**config.mk**
```make
export PLATFORM = ihp-sg13g2
export DESIGN_NAME = rgb_to_yuv420
export DESIGN_NICKNAME = d
export VERILOG_FILES = /design/src/rtl/yuv_pkg.sv /design/src/rtl/rgb2ycbcr_core.sv /design/src/rtl/rgb_to_yuv420.sv
export SDC_FILE = /design/constraint.sdc
export NUM_CORES = 1
export LEC_CHECK = 0
export ABC_CLOCK_PERIOD_IN_PS = 3000
export BUFFER_PORTS_ARGS = -buffer_cell sg13g2_buf_2
export CORE_ASPECT_RATIO = 1.75
export CORE_UTILIZATION = 45
export CTS_BUF_LIST = sg13g2_buf_4 sg13g2_buf_8 sg13g2_buf_16
export DETAILED_ROUTE_END_ITERATION = 6
export SLEW_MARGIN = 10
export SYNTH_ARGS = -nofsm -noshare
export SYNTH_HDL_FRONTEND = slang
export SYNTH_SLANG_ARGS = --single-unit
```
**constraint.sdc**
```tcl
create_clock -name SYS_CLK_I -period 3 [get_ports SYS_CLK_I]
set_input_delay 0.3 -clock SYS_CLK_I [delete_from_list [all_inputs] [get_ports SYS_CLK_I]]
set_output_delay 0.3 -clock SYS_CLK_I [all_outputs]
set_load 0.1 [all_outputs]
```
**src/rtl/yuv_pkg.sv**
```systemverilog
// Shared constants and types for the RGB to YCbCr 4:2:0 converter.
// BT.601 limited-range coefficients are 8.8 fixed point.
package yuv_pkg;

  localparam int C_COEF_W = 9;

  localparam logic signed [C_COEF_W-1:0] C_YR = 9'sd66;
  localparam logic signed [C_COEF_W-1:0] C_YG = 9'sd129;
  localparam logic signed [C_COEF_W-1:0] C_YB = 9'sd25;
  localparam logic signed [C_COEF_W-1:0] C_UR = -9'sd38;
  localparam logic signed [C_COEF_W-1:0] C_UG = -9'sd74;
  localparam logic signed [C_COEF_W-1:0] C_UB = 9'sd112;
  localparam logic signed [C_COEF_W-1:0] C_VR = 9'sd112;
  localparam logic signed [C_COEF_W-1:0] C_VG = -9'sd94;
  localparam logic signed [C_COEF_W-1:0] C_VB = -9'sd18;

  localparam int C_Y_OFS = 16;
  localparam int C_C_OFS = 128;
  localparam int C_Y_MIN = 16;
  localparam int C_Y_MAX = 235;
  localparam int C_C_MIN = 16;
  localparam int C_C_MAX = 240;
  localparam int C_ROUND = 128;

  localparam int C_Y_LAT = 3;
  localparam int C_C_LAT = 4;

  // Per-pixel sideband that rides alongside the conversion pipeline.
  typedef struct packed {
    logic eol;
    logic fend;
    logic cline;
    logic xodd;
  } pix_tag_t;

endpackage

```
**src/rtl/rgb2ycbcr_core.sv**
```systemverilog
// Three-stage RGB to YCbCr matrix: products, rounded sums with offsets,
// then clamp into the output registers. Valid follows the data unchanged.
module rgb2ycbcr_core
  import yuv_pkg::*;
#(
  parameter int DATA_W = 8,
  parameter int COEF_W = C_COEF_W
) (
  input  logic              clk,
  input  logic              rst,
  input  logic              pix_vld,
  input  logic [DATA_W-1:0] r,
  input  logic [DATA_W-1:0] g,
  input  logic [DATA_W-1:0] b,
  output logic              y_vld,
  output logic [DATA_W-1:0] y,
  output logic [DATA_W-1:0] cb,
  output logic [DATA_W-1:0] cr
);

  localparam int PROD_W = DATA_W + 1 + COEF_W;
  localparam int SUM_W  = PROD_W + 2;

  logic signed [PROD_W-1:0] yr_p0, yg_p0, yb_p0;
  logic signed [PROD_W-1:0] ur_p0, ug_p0, ub_p0;
  logic signed [PROD_W-1:0] vr_p0, vg_p0, vb_p0;
  logic signed [SUM_W-1:0]  y_p1, cb_p1, cr_p1;
  logic                     vld_p0, vld_p1;

  function automatic logic signed [PROD_W-1:0] mul(
    input logic [DATA_W-1:0]        px,
    input logic signed [COEF_W-1:0] c
  );
    logic signed [PROD_W-1:0] a;
    logic signed [PROD_W-1:0] k;
    a = PROD_W'(signed'({1'b0, px}));
    k = PROD_W'(c);
    return a * k;
  endfunction

  function automatic logic signed [SUM_W-1:0] round_ofs(
    input logic signed [SUM_W-1:0] acc,
    input int                      ofs
  );
    logic signed [SUM_W-1:0] t;
    t = (acc + SUM_W'(C_ROUND)) >>> 8;
    return t + SUM_W'(ofs);
  endfunction

  function automatic logic [DATA_W-1:0] sat(
    input logic signed [SUM_W-1:0] v,
    input int                      lo,
    input int                      hi
  );
    if (v < SUM_W'(lo)) return DATA_W'(lo);
    if (v > SUM_W'(hi)) return DATA_W'(hi);
    return v[DATA_W-1:0];
  endfunction

  // Stage 1: coefficient products
  always_ff @(posedge clk) begin
    yr_p0 <= mul(r, C_YR);
    yg_p0 <= mul(g, C_YG);
    yb_p0 <= mul(b, C_YB);
    ur_p0 <= mul(r, C_UR);
    ug_p0 <= mul(g, C_UG);
    ub_p0 <= mul(b, C_UB);
    vr_p0 <= mul(r, C_VR);
    vg_p0 <= mul(g, C_VG);
    vb_p0 <= mul(b, C_VB);
  end

  // Stage 2: sums, rounding and offsets
  always_ff @(posedge clk) begin
    y_p1  <= round_ofs(SUM_W'(yr_p0) + SUM_W'(yg_p0) + SUM_W'(yb_p0), C_Y_OFS);
    cb_p1 <= round_ofs(SUM_W'(ur_p0) + SUM_W'(ug_p0) + SUM_W'(ub_p0), C_C_OFS);
    cr_p1 <= round_ofs(SUM_W'(vr_p0) + SUM_W'(vg_p0) + SUM_W'(vb_p0), C_C_OFS);
  end

  // Stage 3: clamp into the output registers
  always_ff @(posedge clk) begin
    if (rst) begin
      vld_p0 <= 1'b0;
      vld_p1 <= 1'b0;
      y_vld  <= 1'b0;
      y      <= '0;
      cb     <= '0;
      cr     <= '0;
    end else begin
      vld_p0 <= pix_vld;
      vld_p1 <= vld_p0;
      y_vld  <= vld_p1;
      if (vld_p1) begin
        y  <= sat(y_p1, C_Y_MIN, C_Y_MAX);
        cb <= sat(cb_p1, C_C_MIN, C_C_MAX);
        cr <= sat(cr_p1, C_C_MIN, C_C_MAX);
      end
    end
  end

endmodule

```
**src/rtl/rgb_to_yuv420.sv**
```systemverilog
// RGB to YCbCr 4:2:0 front end for the encoder: full-rate luma, horizontally
// averaged chroma on one line parity, and EOL / frame-end markers.
module rgb_to_yuv420
  import yuv_pkg::*;
#(
  parameter int G_DATA_WIDTH       = 8,
  parameter int G_RES_WIDTH        = 13,
  parameter int G_CHROMA_ODD_LINES = 0
) (
  input  logic                    SYS_CLK_I,
  input  logic                    RESET_I,
  input  logic                    FRAME_START_I,
  input  logic [G_RES_WIDTH-1:0]  HRES_I,
  input  logic [G_RES_WIDTH-1:0]  VRES_I,
  input  logic                    DATA_VALID_I,
  input  logic [G_DATA_WIDTH-1:0] DATA_R_I,
  input  logic [G_DATA_WIDTH-1:0] DATA_G_I,
  input  logic [G_DATA_WIDTH-1:0] DATA_B_I,
  output logic                    Y_VALID_O,
  output logic [G_DATA_WIDTH-1:0] Y_O,
  output logic                    C_VALID_O,
  output logic [G_DATA_WIDTH-1:0] CB_O,
  output logic [G_DATA_WIDTH-1:0] CR_O,
  output logic                    EOL_O,
  output logic                    FRAME_END_O
);

  localparam int   RW    = G_RES_WIDTH;
  localparam int   DW    = G_DATA_WIDTH;
  localparam logic C_PAR = (G_CHROMA_ODD_LINES != 0);

  logic [RW-1:0] hres_q, vres_q, x_cnt, y_cnt;
  logic [RW-1:0] hres_eff, vres_eff, x_cur, y_cur;
  logic          last_x, last_y;
  pix_tag_t      tag_in, tag_p0, tag_p1, tag_p2;
  logic [DW-1:0] c_cb, c_cr, pend_cb, pend_cr;
  logic          pend_vld;

  function automatic logic [RW-1:0] res_floor(input logic [RW-1:0] v);
    return (v < RW'(2)) ? RW'(2) : v;
  endfunction

  function automatic logic [DW-1:0] avg(input logic [DW-1:0] a, input logic [DW-1:0] c);
    logic [DW:0] s;
    s = {1'b0, a} + {1'b0, c} + (DW+1)'(1);
    return s[DW:1];
  endfunction

  // A pixel arriving with FRAME_START_I belongs to the new frame at (0,0).
  assign hres_eff = res_floor(FRAME_START_I ? HRES_I : hres_q);
  assign vres_eff = res_floor(FRAME_START_I ? VRES_I : vres_q);
  assign x_cur    = FRAME_START_I ? '0 : x_cnt;
  assign y_cur    = FRAME_START_I ? '0 : y_cnt;
  assign last_x   = (x_cur == hres_eff - RW'(1));
  assign last_y   = (y_cur == vres_eff - RW'(1));
  assign tag_in   = '{eol: last_x, fend: last_x && last_y,
                      cline: (y_cur[0] == C_PAR), xodd: x_cur[0]};

  always_ff @(posedge SYS_CLK_I) begin
    if (RESET_I) begin
      hres_q <= '0;
      vres_q <= '0;
      x_cnt  <= '0;
      y_cnt  <= '0;
    end else begin
      if (FRAME_START_I) begin
        hres_q <= res_floor(HRES_I);
        vres_q <= res_floor(VRES_I);
      end
      if (DATA_VALID_I) begin
        if (last_x) begin
          x_cnt <= '0;
          y_cnt <= last_y ? '0 : y_cur + RW'(1);
        end else begin
          x_cnt <= x_cur + RW'(1);
          y_cnt <= y_cur;
        end
      end else if (FRAME_START_I) begin
        x_cnt <= '0;
        y_cnt <= '0;
      end
    end
  end

  rgb2ycbcr_core #(
    .DATA_W (DW),
    .COEF_W (C_COEF_W)
  ) u_core (
    .clk     (SYS_CLK_I),
    .rst     (RESET_I),
    .pix_vld (DATA_VALID_I),
    .r       (DATA_R_I),
    .g       (DATA_G_I),
    .b       (DATA_B_I),
    .y_vld   (Y_VALID_O),
    .y       (Y_O),
    .cb      (c_cb),
    .cr      (c_cr)
  );

  // Stages 1-3: sideband tags kept in step with the core pipeline
  always_ff @(posedge SYS_CLK_I) begin
    tag_p0 <= tag_in;
    tag_p1 <= tag_p0;
    tag_p2 <= tag_p1;
  end

  assign EOL_O       = Y_VALID_O && tag_p2.eol;
  assign FRAME_END_O = Y_VALID_O && tag_p2.fend;

  // Stage 4: chroma pairing; an even pixel closing a line is never held
  always_ff @(posedge SYS_CLK_I) begin
    if (RESET_I) begin
      C_VALID_O <= 1'b0;
      CB_O      <= '0;
      CR_O      <= '0;
      pend_vld  <= 1'b0;
    end else begin
      C_VALID_O <= 1'b0;
      if (Y_VALID_O && tag_p2.cline && tag_p2.xodd && pend_vld) begin
        C_VALID_O <= 1'b1;
        CB_O      <= avg(pend_cb, c_cb);
        CR_O      <= avg(pend_cr, c_cr);
      end
      if (FRAME_START_I)
        pend_vld <= 1'b0;
      else if (Y_VALID_O && tag_p2.cline && !tag_p2.xodd && !tag_p2.eol)
        pend_vld <= 1'b1;
      else if (Y_VALID_O)
        pend_vld <= 1'b0;
    end
  end

  always_ff @(posedge SYS_CLK_I) begin
    if (Y_VALID_O && tag_p2.cline && !tag_p2.xodd) begin
      pend_cb <= c_cb;
      pend_cr <= c_cr;
    end
  end

endmodule

```
==> key figures, run 1 <==
Floorplanning
  • Row count: 101
  • Die H: 421 µm
  • Initial Utilization: around 46%
  • I/O pin cnt: slightly above 80
  • Die footprint: 108000 µm²
  • Die width: 255 µm
  • Tapcells: 0
  • Core Footprint: 83900 µm²

Drt
  • Post-route ant nets: 0
  • Total wire length: approximately 78000 µm
  • Routed length per instance: 24.8 µm
  • Vias: about 20k
  • Vias/cell: 6.39
  • Detailed router's first-iteration violation count: 1414
  • DRC: 0
  • DRT Pass-1 Iters: 5

Setup path
  • CP required: 3.13 ns
  • Crit start category: flop
  • Reg-to-Reg End: u_core.cb_p1[8]
  • Register-to-Register Path Depth: 16
  • Launch point of the worst reg-to-reg path: u_core.yg_p0[0]
  • R2r setup slk: about 0.16 ns
  • Setup crit end kind: flop
  • CP max FO: 7
  • Crit path kind: reg -> reg
  • Arrival time at the worst endpoint: 2.97 ns

Pwr
  • Pwr Density: 336 nW/µm²
  • Part of the power in registers: 41.9%
  • Leak: around 2800 nW
  • Gate power share: 33.4%
  • Tot Pwr: 14.1 mW
  • Switching Share: 29.4%
  • Clk pwr share: ~25%
  • Int Power: 9.98 mW
  • Net load switching power: 4.16 mW
  • Maximum vdd drop: 8490 µV

GRT
  • Grt ovf: 0
  • All-Layer GR Usage: 9.24%
  • Largest net degree at the start of global routing: 9
  • First-pass GRT wire length: 120000 µm
  • Vias in the first global route: 18.1k
  • Initial antenna violation count: 0

Timing
  • Fin crit share: 94.7%
  • RSZ-0062 raised after global routing: true
  • Fmax: ~350 MHz
  • Hold WS: 0.189 ns
  • Worst Clk Skew: approximately 0.011 ns
  • Final Slew Violations: 0
  • Final setup violation count: 0
  • Final Hold Vio Count: 0
  • Final setup TNS: 0 ns
  • Fin crit period: between 2 and 3 ns
  • Slew HR: 80.2%
  • Smallest setup slack after layout: 0.159 ns
  • Pins over their fanout limit: 0
  • Worst Max-Slew Pin Slew: 0.497 ns

Yosys
  • Count leader, synth: nor2_1
  • Primary FF master, synth: dfrbpq_1
  • Syn Std Cell Area: ~38000 µm²
  • Synth area leaders: dfrbpq_1, xnor2_1, o21ai_1
  • Synth cell types: 39
  • Area leader, netlist: dfrbpq_1
  • Cells after Synth: 2847
  • FF+latch count, synth: 264
  • Number of synthesis warnings: 1
  • Post-synth top area share: about 34%
  • Seq/Total Area, Yosys: 33.8%
  • Syn avg cell area: roughly 13 µm²
  • List of most frequent post-synthesis cells: nor2_1, buf_1, dfrbpq_1, nand2_1, o21ai_1

Clock network
  • Clk buf depth: 3
  • CTS tree: done
  • Total CTS buffers: 42
  • Root Driver: buf_16
  • Clock sinks: 264
  • CTS H-tree depth: 3
  • Clock Pin Slew Worst Setup and Hold Paths: roughly 0.02 ns
  • Clock latency on the worst-skew pair: 0.27 ns

Layout
  • Multi-input gate area: 22000 µm²
  • Nets: 3181
  • Area Overhead vs Synth: 9.81%
  • Layout fillers: between 4k and 5k
  • Non-filler instance count after layout: between 3k and 4k
  • Fraction of layout cells with a size suffix above 1: 5.14%
  • Reg area: ~13000 µm²
  • # diodes: 0

Place
  • Port Buf Inserts: 81
  • Pre-CTS setup slack: 0.0420 ns
  • Placed Instances: 3051
  • DP HPWL: around 63000 µm
  • RD Place Congestion: 0.480

Flow run
  • Max-Cap Viols: 0

Status
  • Status: finished, final reports clean

Worst hold path
  • Hold crit path type: reg -> reg
  • Hold Path End: tag_p2[3]
  • HP Start: tag_p1[3]
  • Worst Hold Depth: 0
[cell type report]
class | count | area share (%)
multi-input cells | 2146 | 52.3
repair buffers | 307 | 5.73
clock buffers | 49 | 5.29
flip-flops and latches | 264 | 30.8
inverters | 102 | 1.33
tie cells | 264 | 4.56
[worst max-delay path, stage by stage (launching register included)]
cell,delay [ns]
dfrbpq_1,0.24
nand3_1,0.10
a21o_1,0.14
a221oi_1,0.26
o21ai_1,0.14
a22oi_1,0.22
buf_1,0.12
nand4_1,0.15
nand4_1,0.10
a221oi_1,0.14
buf_1,0.12
a21o_1,0.11
a221oi_1,0.15
nand3_1,0.16
mux2_2,0.22
mux2_1,0.17
a221oi_1,0.15
[cell usage in the layout (no fill, tap or decap), drive strengths merged, types with 97 or more instances in the layout]
cell and count:
dfrbpq 264, nor2 290, tiehi 264, xor2 97, nand3 97, buf 356
nand2 264, a21oi 211, o21ai 260, xnor2 240, inv 102
[state kept, by name, summed over array words and instances, names as in the netlist, 8 cells and up]
name and count:
CB_O 8, CR_O 8, hres_q 13, pend_cb 8, pend_cr 8, u_core.cb 8
u_core.cb_p1 11, u_core.cr 8, u_core.cr_p1 11, u_core.ug_p0 13, u_core.ur_p0 12, u_core.vb_p0 12
u_core.vg_p0 11, u_core.vr_p0 10, u_core.y 8, u_core.y_p1 9, u_core.yb_p0 13, u_core.yg_p0 16
u_core.yr_p0 14, vres_q 13, x_cnt 13, y_cnt 13
[per-stage QoR]
step | cell area, µm² | util (%)
after detailed placement | 39500 | 47.1
after global routing | 42000 | 50.1
after global placement | 39500 | 47.1
after floorplan | 40200 | -
final | 42000 | 50.1
after CTS | 41800 | 49.8
[kinds of logic (layout without fill, tap and decap cells)]
group | count (synthesis) | count (layout) | synth area share (%)
AND/OR/NAND/NOR | 1080 | 1080 | 24.1
flip-flops | 264 | 264 | 33.8
buffers and inverters | 436 | 458 | 8.80
AO/OA/AOI/OAI | 679 | 679 | 18.0
multiplexers | 50 | 50 | 2.47
XOR/XNOR | 337 | 337 | 12.8
other | 1 | 264 | 0.0190
[routing by layer]
layer | GRT usage, % | routed length [µm] | up-vias
Metal1 | - | - | 10100
Metal2 | 27.4 | 45500 | 9056
Metal3 | 10.5 | 25600 | 839
Metal4 | 0.787 | 6450 | 2
Metal5 | 0 | 2 | -
[how the worst max path moves through the flow]
stage | startpoint | to | slack, ns | depth (start not counted)
finish | u_core.yg_p0[0] | u_core.cb_p1[8] | 0.16 | 16
global route | u_core.yg_p0[1] | u_core.y_p1[8] | -0.06 | 16
CTS | u_core.yg_p0[0] | u_core.cb_p1[8] | 0.06 | 14
detailed placement | u_core.yg_p0[0] | u_core.cb_p1[8] | 0.04 | 14
global placement | u_core.yg_p0[0] | u_core.cb_p1[8] | 0.14 | 14
floorplan | FRAME_START_I | y_cnt[10] | 0.51 | 22
[power groups by stage]
| stage | combinational (mW) | sequential (mW) | clock [mW] |
|---|---|---|---|
| 5_1_grt | 5.23 | 5.99 | 3.66 |
| 4_1_cts | 4.54 | 5.94 | 3.53 |
| 3_5_place_dp | 4.52 | 5.97 | 0 |
| 2_1_floorplan | 4.01 | 5.73 | 0 |
| 6_report | 4.73 | 5.93 | 3.49 |
| 3_3_place_gp | 4.36 | 5.96 | 0 |
[what timing repair did]
action,4_1_cts,5_1_grt
hold buffers,0,0
endpoints found under the setup margin,0,13
setup buffers,0,32
resized for setup,0,5
No activity file was read; power rests on OpenSTA's default activity.
==> run 2: changes to the inputs <==
Settings changed: CAP_MARGIN set to 20, PLACE_DENSITY_LB_ADDON set to 0.05, SYNTH_HIERARCHICAL set to 1.
==> run 2 against run 1 <==
Net effect: clock-buffer cell count unchanged; sequential share of layout area is 0.61 points higher; synthesized cell count shrank 3.1%; final area fell by 1.9%; sequential power about the same; core utilization increased by 0.066 points; power decreased by 3.2%; combinational power fell by 9.7%; first-iteration DRC count is 12% higher; worst setup slack better by 0.11 ns; critical path type unchanged; largest cell class unchanged; largest power group unchanged.
==> key figures, run 2 <==
Setup path
  • Setup crit end kind: flop (unchanged)
  • Critical path launch point: u_core/yr_p0[1] (was u_core.yg_p0[0])
  • Crit path kind: reg -> reg (unchanged)
  • Launch point of the worst reg-to-reg path: u_core/yr_p0[1] (was u_core.yg_p0[0])
  • Register-to-Register Path Depth: 17 (was 16)
  • CP max stage delay: 0.21 ns (was 0.26 ns)
  • Crit start category: flop (unchanged)
  • CP required: 3.14 ns (was 3.13 ns)
  • Critical-path cell list: buf_1, nand3_1, nand2_1, a221oi_1, a21oi_1, o21ai_1, a21o_1, a21oi_1, buf_1, nor2_1, a21oi_1, a21o_1, o21ai_1, xnor2_1, o21ai_1, nor4_1, xnor2_1 (was nand3_1, a21o_1, a221oi_1, o21ai_1, a22oi_1, buf_1, nand4_1, nand4_1, a221oi_1, buf_1, a21o_1, a221oi_1, nand3_1, mux2_2, mux2_1, a221oi_1)
  • Arrival time at the worst endpoint: 2.88 ns (was 2.97 ns)
  • CP max FO: 8 (was 7)
  • CP max-delay cell: nor4_1 (was a221oi_1)

Worst hold path
  • Hold crit path type: reg -> reg (unchanged)
  • HP Start: tag_p0[0] (was tag_p1[3])
  • Worst Hold Depth: 0 (unchanged)

Yosys
  • Primary FF master, synth: dfrbpq_1 (unchanged)
  • FF+latch count, synth: 264 (unchanged)
  • Syn avg cell area: 13.5 µm² (was 13.4 µm²)
  • Cells after Synth: 2760 (was 2847)
  • Seq/Total Area, Yosys: 34.6% (was 33.8%)
  • Compound-gate portion of the synthesized area: 17.6% (was 18.0%)
  • Count leader, synth: o21ai_1 (was nor2_1)
  • List of most frequent post-synthesis cells: o21ai_1, nand2_1, nor2_1, xnor2_1, dfrbpq_1 (was nor2_1, buf_1, dfrbpq_1, nand2_1, o21ai_1)
  • Xor/xnor share of the synthesized area: 13.2% (was 12.8%)
  • Mux share of post-synthesis cell area: 1.41% (was 2.47%)
  • Synth area leaders: dfrbpq_1, xnor2_1, o21ai_1 (unchanged)
  • Synth cell types: 38 (was 39)
  • Syn Std Cell Area: 37400 µm² (was 38300 µm²)
  • Post-synth top area share: 34.6% (was 33.8%)
  • Number of synthesis warnings: 4 (was 1)
  • Area leader, netlist: dfrbpq_1 (unchanged)
  • Main combinational cell family by area after synthesis: simple AND/OR/NAND/NOR gates (unchanged)
  • Simple-Gate Fraction of Synth Area: 25.4% (was 24.1%)

Layout
  • Layout fillers: 4917 (was 4999)
  • Commonest non-fill, non-tap cell in the layout: o21ai_1 (was nor2_1)
  • Number of flip-flops in the largest register: 16 (unchanged)
  • Fraction of layout cells with a size suffix above 1: 5.26% (was 5.14%)
  • Cell area after layout: 41200 µm² (was 42000 µm²)
  • Final Core Density: 50.2% (was 50.1%)
  • Nets: 3109 (was 3181)
  • Area Overhead vs Synth: 10.2% (was 9.81%)
  • Non-filler instance count after layout: 3060 (was 3132)
  • Biggest regs: u_core/yg_p0 (16), u_core/yr_p0 (14) (was u_core.yg_p0 (16), u_core.yr_p0 (14))
  • # diodes: 0 (unchanged)
  • Largest Register: u_core/yg_p0 (was u_core.yg_p0)
  • Commonest cells after routing, fill and taps aside: o21ai_1, nand2_1, nor2_1 (was nor2_1, dfrbpq_1, tiehi)

Floorplanning
  • Core Footprint: 82200 µm² (was 83900 µm²)
  • I/O pin cnt: 82 (unchanged)
  • Die H: 416 µm (was 421 µm)
  • Die width: 253 µm (was 255 µm)
  • Initial Utilization: 45.5% (was 45.6%)
  • Tapcells: 0 (unchanged)
  • Die footprint: 105000 µm² (was 108000 µm²)
  • Row count: 100 (was 101)

Timing
  • RSZ-0062 raised after global routing: false (was true)
  • Fin crit period: 2.73 ns (was 2.84 ns)
  • Fin crit share: 91.0% (was 94.7%)
  • Final Slew Violations: 0 (unchanged)
  • Smallest setup slack after layout: 0.269 ns (was 0.159 ns)
  • Worst Max-Slew Pin Slew: 0.512 ns (was 0.497 ns)
  • Final setup TNS: 0 ns (unchanged)
  • Fmax: 366 MHz (was 352 MHz)
  • Final Hold Vio Count: 0 (unchanged)
  • Slew HR: 79.6% (was 80.2%)
  • Final setup violation count: 0 (unchanged)
  • Pins over their fanout limit: 0 (unchanged)
  • Worst Clk Skew: 0.0156 ns (was 0.0111 ns)

GRT
  • Vias in the first global route: 18.0k (was 18.1k)
  • First-pass GRT wire length: 123000 µm (was 120000 µm)
  • Initial antenna violation count: 2 (was 0)
  • All-Layer GR Usage: 9.97% (was 9.24%)
  • Largest net degree at the start of global routing: 9 (unchanged)
  • Grt ovf: 0 (unchanged)

Place
  • Pre-CTS setup slack: 0.227 ns (was 0.0420 ns)
  • RD Place Congestion: 0.502 (was 0.480)
  • Area after DPL: 39000 µm² (was 39500 µm²)
  • Placed Instances: 3007 (was 3051)
  • Port Buf Inserts: 81 (unchanged)
  • DP HPWL: 66900 µm (was 63100 µm)

Pwr
  • Leak: 2740 nW (was 2810 nW)
  • Pwr Density: 332 nW/µm² (was 336 nW/µm²)
  • Maximum vdd drop: 8190 µV (was 8490 µV)

Drt
  • Vias/cell: 6.38 (was 6.39)
  • Post-route ant nets: 0 (unchanged)
  • Vias: 19.5k (was 20.0k)
  • Detailed router's first-iteration violation count: 1577 (was 1414)
  • Total wire length: 80700 µm (was 77600 µm)
  • DRC: 0 (unchanged)
  • Routed length per instance: 26.4 µm (was 24.8 µm)
  • DRT Pass-1 Iters: 7 (was 5)

Clock network
  • Total CTS buffers: 42 (unchanged)
  • CTS H-tree depth: 3 (unchanged)
  • Clock latency on the worst-skew pair: 0.28 ns (was 0.27 ns)
  • CTS resizes: 0 (unchanged)
  • Clk buf depth: 3 (unchanged)
  • Clock Pin Slew Worst Setup and Hold Paths: 0.03 ns (was 0.02 ns)
  • Post-CTS Hold Buffers: 0 (unchanged)
  • Post-CTS Setup Repair Bufs: 0 (unchanged)
  • CTS tree: done (unchanged)
  • Root Driver: buf_16 (unchanged)
  • Clock sinks: 264 (unchanged)

Status
  • Status: finished, final reports clean (unchanged)

Flow run
  • Max-Cap Viols: 0 (unchanged)
-- run 2: cell types whose count changed in the layout (fill, tap and decap cells not counted), sizes merged, moves of 8 or more --
cell | before | now
xnor2 | 240 | 268
a21o | 64 | 52
o21ai | 260 | 279
nand2 | 264 | 279
nor2 | 290 | 274
buf | 356 | 303
mux2 | 48 | 29
a21oi | 211 | 200
and2 | 63 | 76
xor2 | 97 | 71
nand2b | 50 | 42
a22oi | 85 | 73
-- run 2: power breakdown --
| part | switching [mW] | total (mW) | internal (mW) |
|---|---|---|---|
| Clock | 1.12 | 3.49 | 2.37 |
| Combinational | 2.55 | 4.27 | 1.72 |
| Sequential | 0.393 | 5.93 | 5.54 |
-- run 2: stage by stage --
stage | power [mW] | hold slack, ns
6_report | 13.7 | 0.191
5_1_grt | 14.4 | 0.144
4_1_cts | 13.8 | 0.157
3_5_place_dp | 10.2 | 0.184
3_3_place_gp | 10.1 | 0.185
2_1_floorplan | 9.31 | 0.184
-- run 2: final cells by class --
class                   count  area (µm²)  share of cell area [%]
multi-input cells        2122       21600                    52.3
repair buffers            254        2010                    4.87
clock buffers              49        2220                    5.39
tie cells                 264        1920                    4.65
inverters                 107         586                    1.42
flip-flops and latches    264       12900                    31.4
-- run 2: layer usage --
layer,GRT usage [%],routed length [µm],vias to the layer above
Metal5,0,30,-
Metal4,1.57,7710,6
Metal3,11.0,25700,803
Metal2,29.7,47300,8839
Metal1,-,-,9878
-- run 2: worst paths after layout --
path                    end  slack (ns)
min reg2reg       tag_p1[0]        0.19
max reg2reg  u_core/y_p1[7]        0.27
max          u_core/y_p1[7]        0.27
min               tag_p1[0]        0.19
-- run 2: logic make-up after synthesis --
logic type,count (synthesis)
AO/OA/AOI/OAI,657
buffers and inverters,372
other,2
AND/OR/NAND/NOR,1097
XOR/XNOR,339
flip-flops,264
multiplexers,29
-- run 2: worst max-delay path: cells and delay by family (launching register included) --
family / cells / cell delay [ns]
xor gates and xnor gates: 2 / 0.33
AOI/OAI and AO/OA: 9 / 1.23
and+or+nand+nor: 4 / 0.51
DFF: 1 / 0.20
buffers and inverters: 2 / 0.33
==> run 3: changes to the inputs <==
Settings changed: PLACE_DENSITY set to 0.73, PLACE_DENSITY_LB_ADDON 0.05 to not set, RECOVER_POWER set to 100.
==> run 3 against run 2 <==
Net effect: largest power group unchanged; die area did not move; clock power barely moved; core utilization fell by 0.21 points; maximum frequency fell by 2.6%; highest routed layer unchanged; clock-buffer cell count did not move.
==> key figures, run 3 (same netlist as run 2, synthesis figures left out) <==
Status
  • Status: finished, final reports clean (unchanged)

Clock network
  • Clock latency on the worst-skew pair: 0.28 ns (about the same)
  • Clock Pin Slew Worst Setup and Hold Paths: 0.02 ns (was 0.03 ns)
  • Clock sinks: 264 (unchanged)
  • CTS H-tree depth: 3 (unchanged)
  • Post-CTS Hold Buffers: 0 (unchanged)
  • Total CTS buffers: 42 (unchanged)
  • CTS tree: done (unchanged)
  • Root Driver: buf_16 (unchanged)
  • Clk buf depth: 3 (unchanged)

Timing
  • Fin crit share: 93.5% (was 91.0%)
  • Pins over their fanout limit: 0 (unchanged)
  • Smallest setup slack after layout: 0.195 ns (was 0.269 ns)
  • Final Hold Vio Count: 0 (unchanged)
  • Slew HR: 80.7% (was 79.6%)
  • Final setup violation count: 0 (unchanged)
  • RSZ-0062 raised after global routing: true (was false)
  • Fin crit period: 2.80 ns (was 2.73 ns)
  • Final Slew Violations: 0 (unchanged)
  • Final setup TNS: 0 ns (unchanged)
  • Hold WS: 0.193 ns (was 0.191 ns)
  • Worst Clk Skew: 0.0158 ns (was 0.0156 ns)
  • Fmax: 357 MHz (was 366 MHz)
  • Worst Max-Slew Pin Slew: 0.485 ns (was 0.512 ns)

Pwr
  • Pwr Density: 329 nW/µm² (was 332 nW/µm²)
  • Maximum vdd drop: 8940 µV (was 8190 µV)
  • Leak: 2750 nW (was 2740 nW)
  • Tot Pwr: 13.5 mW (was 13.7 mW)

Place
  • DP HPWL: 62300 µm (was 66900 µm)
  • Port Buf Inserts: 81 (unchanged)
  • Pre-CTS setup slack: 0.220 ns (was 0.227 ns)
  • RD Place Congestion: 0.517 (was 0.502)

Drt
  • Vias/cell: 6.48 (was 6.38)
  • Metal3 WL: 24500 µm (was 25700 µm)
  • Routed length per instance: 24.9 µm (was 26.4 µm)
  • DRT Pass-1 Iters: 5 (was 7)
  • Vias: 19.8k (was 19.5k)
  • Metal4 wire length: 8760 µm (was 7710 µm)
  • Detailed router's first-iteration violation count: 1637 (was 1577)
  • DRC: 0 (unchanged)
  • WL Metal2: 42700 µm (was 47300 µm)
  • Post-route ant nets: 0 (unchanged)
  • Total wire length: 76000 µm (was 80700 µm)
  • Max Used Layer: Metal5 (unchanged)

Flow run
  • Max-Cap Viols: 0 (unchanged)

Layout
  • Commonest cells after routing, fill and taps aside: o21ai_1, nand2_1, nor2_1 (unchanged)
  • Commonest non-fill, non-tap cell in the layout: o21ai_1 (unchanged)
  • Nets: 3104 (was 3109)
  • Biggest regs: u_core/yg_p0 (16), u_core/yr_p0 (14) (unchanged)
  • Number of flip-flops in the largest register: 16 (unchanged)
  • Layout fillers: 4839 (was 4917)
  • Multi-input gate area: 21500 µm² (was 21600 µm²)
  • Largest Register: u_core/yg_p0 (unchanged)
  • Fraction of layout cells with a size suffix above 1: 3.27% (was 5.26%)
  • Reg area: 12900 µm² (unchanged)
  • # diodes: 0 (unchanged)
  • Area Overhead vs Synth: 9.80% (was 10.2%)

Setup path
  • CP max FO: 8 (unchanged)
  • Setup crit end kind: flop (unchanged)
  • CP max-delay cell: nor3_1 (was nor4_1)
  • Crit start category: input pin (was flop)
  • CP max stage delay: 0.44 ns (was 0.21 ns)
  • Crit path kind: in -> reg (was reg -> reg)
  • Most used cell, CP: buf_1
  • Arrival time at the worst endpoint: 2.92 ns (was 2.88 ns)
  • Delay-heaviest family, CP: simple AND/OR/NAND/NOR gates (was compound AO/OA/AOI/OAI gates)
  • CP Buf/Inv Count: 4 (was 2)
  • Critical-path cell list: buf_1, buf_1, buf_1, nor2_1, a22oi_1, nor3_1, a221oi_1, nor4_1, and4_1, nand3_1, buf_1, or4_1, a221oi_1 (was buf_1, nand3_1, nand2_1, a221oi_1, a21oi_1, o21ai_1, a21o_1, a21oi_1, buf_1, nor2_1, a21oi_1, a21o_1, o21ai_1, xnor2_1, o21ai_1, nor4_1, xnor2_1)
  • CP required: 3.12 ns (was 3.14 ns)

Floorplanning
  • Core Footprint: 82200 µm² (unchanged)
  • I/O pin cnt: 82 (unchanged)
  • Tapcells: 0 (unchanged)
  • Row count: 100 (unchanged)
  • Die width: 253 µm (unchanged)
  • Die H: 416 µm (unchanged)
  • Initial Utilization: 45.5% (unchanged)
  • Die footprint: 105000 µm² (unchanged)

Worst hold path
  • Hold crit path type: reg -> reg (unchanged)

GRT
  • Largest net degree at the start of global routing: 9 (unchanged)
  • Initial antenna violation count: 0 (was 2)
  • Grt ovf: 0 (unchanged)
  • First-pass GRT wire length: 118000 µm (was 123000 µm)
  • Vias in the first global route: 17.8k (was 18.0k)
  • All-Layer GR Usage: 9.29% (was 9.97%)
## run 3: cell types whose count changed in the layout (fill, tap and decap cells not counted), sizes merged
cell,before,now
buf,303,298
## run 3: cell type report
cell class,instances,share of cell area [%]
Timing Repair Buffer,249,4.55
Multi-Input combinational cell,2122,52.4
Sequential cell,264,31.5
Inverter,107,1.42
Tie cell,264,4.67
Clock buffer,49,5.41
## run 3: stage by stage
| stage | instances | util, % | area, µm² |
|---|---|---|---|
| finish | 3055 | 49.9 | 41100 |
| floorplan | 3022 | - | 39300 |
| global route | 3055 | 49.9 | 41100 |
| global placement | 3004 | 47.4 | 38900 |
| CTS | 3053 | 50.1 | 41200 |
| detailed placement | 3004 | 47.4 | 38900 |
## run 3: final timing paths
path | from | slack, ns | depth (start not counted) | endpoint
worst min-delay path | tag_p1[0] | 0.19 | 0 | tag_p2[0]
worst max-delay path | FRAME_START_I | 0.20 | 13 | y_cnt[4]
worst max register to register | u_core/ur_p0[4] | 0.21 | 16 | u_core/cb_p1[8]
worst min register to register | tag_p1[0] | 0.19 | 0 | tag_p2[0]
## run 3: report_power, final
part / total, mW / internal, mW / switching [mW]
logic: 4.11 / 1.70 / 2.42
registers: 5.91 / 5.54 / 0.363
clock network: 3.47 / 2.37 / 1.10
total: 13.5 / 9.61 / 3.88
## run 3: worst register-to-register path, delay by kind of cell (launching register included)
| family | cells | stage delay [ns] |
|---|---|---|
| flip-flops | 1 | 0.19 |
| AO/OA/AOI/OAI | 4 | 0.84 |
| buffers and inverters | 1 | 0.14 |
| AND/OR/NAND/NOR | 11 | 1.48 |
## run 3: layer usage
metal / up-vias / GRT usage (%)
Metal5: - / 0
Metal4: 4 / 1.78
Metal3: 1044 / 10.3
Metal2: 8851 / 27.3
Metal1: 9886 / -
## run 3: timing repair
action	4_1_cts	5_1_grt
setup buffers	0	2
resized for setup	0	1
setup endpoints to repair	0	3
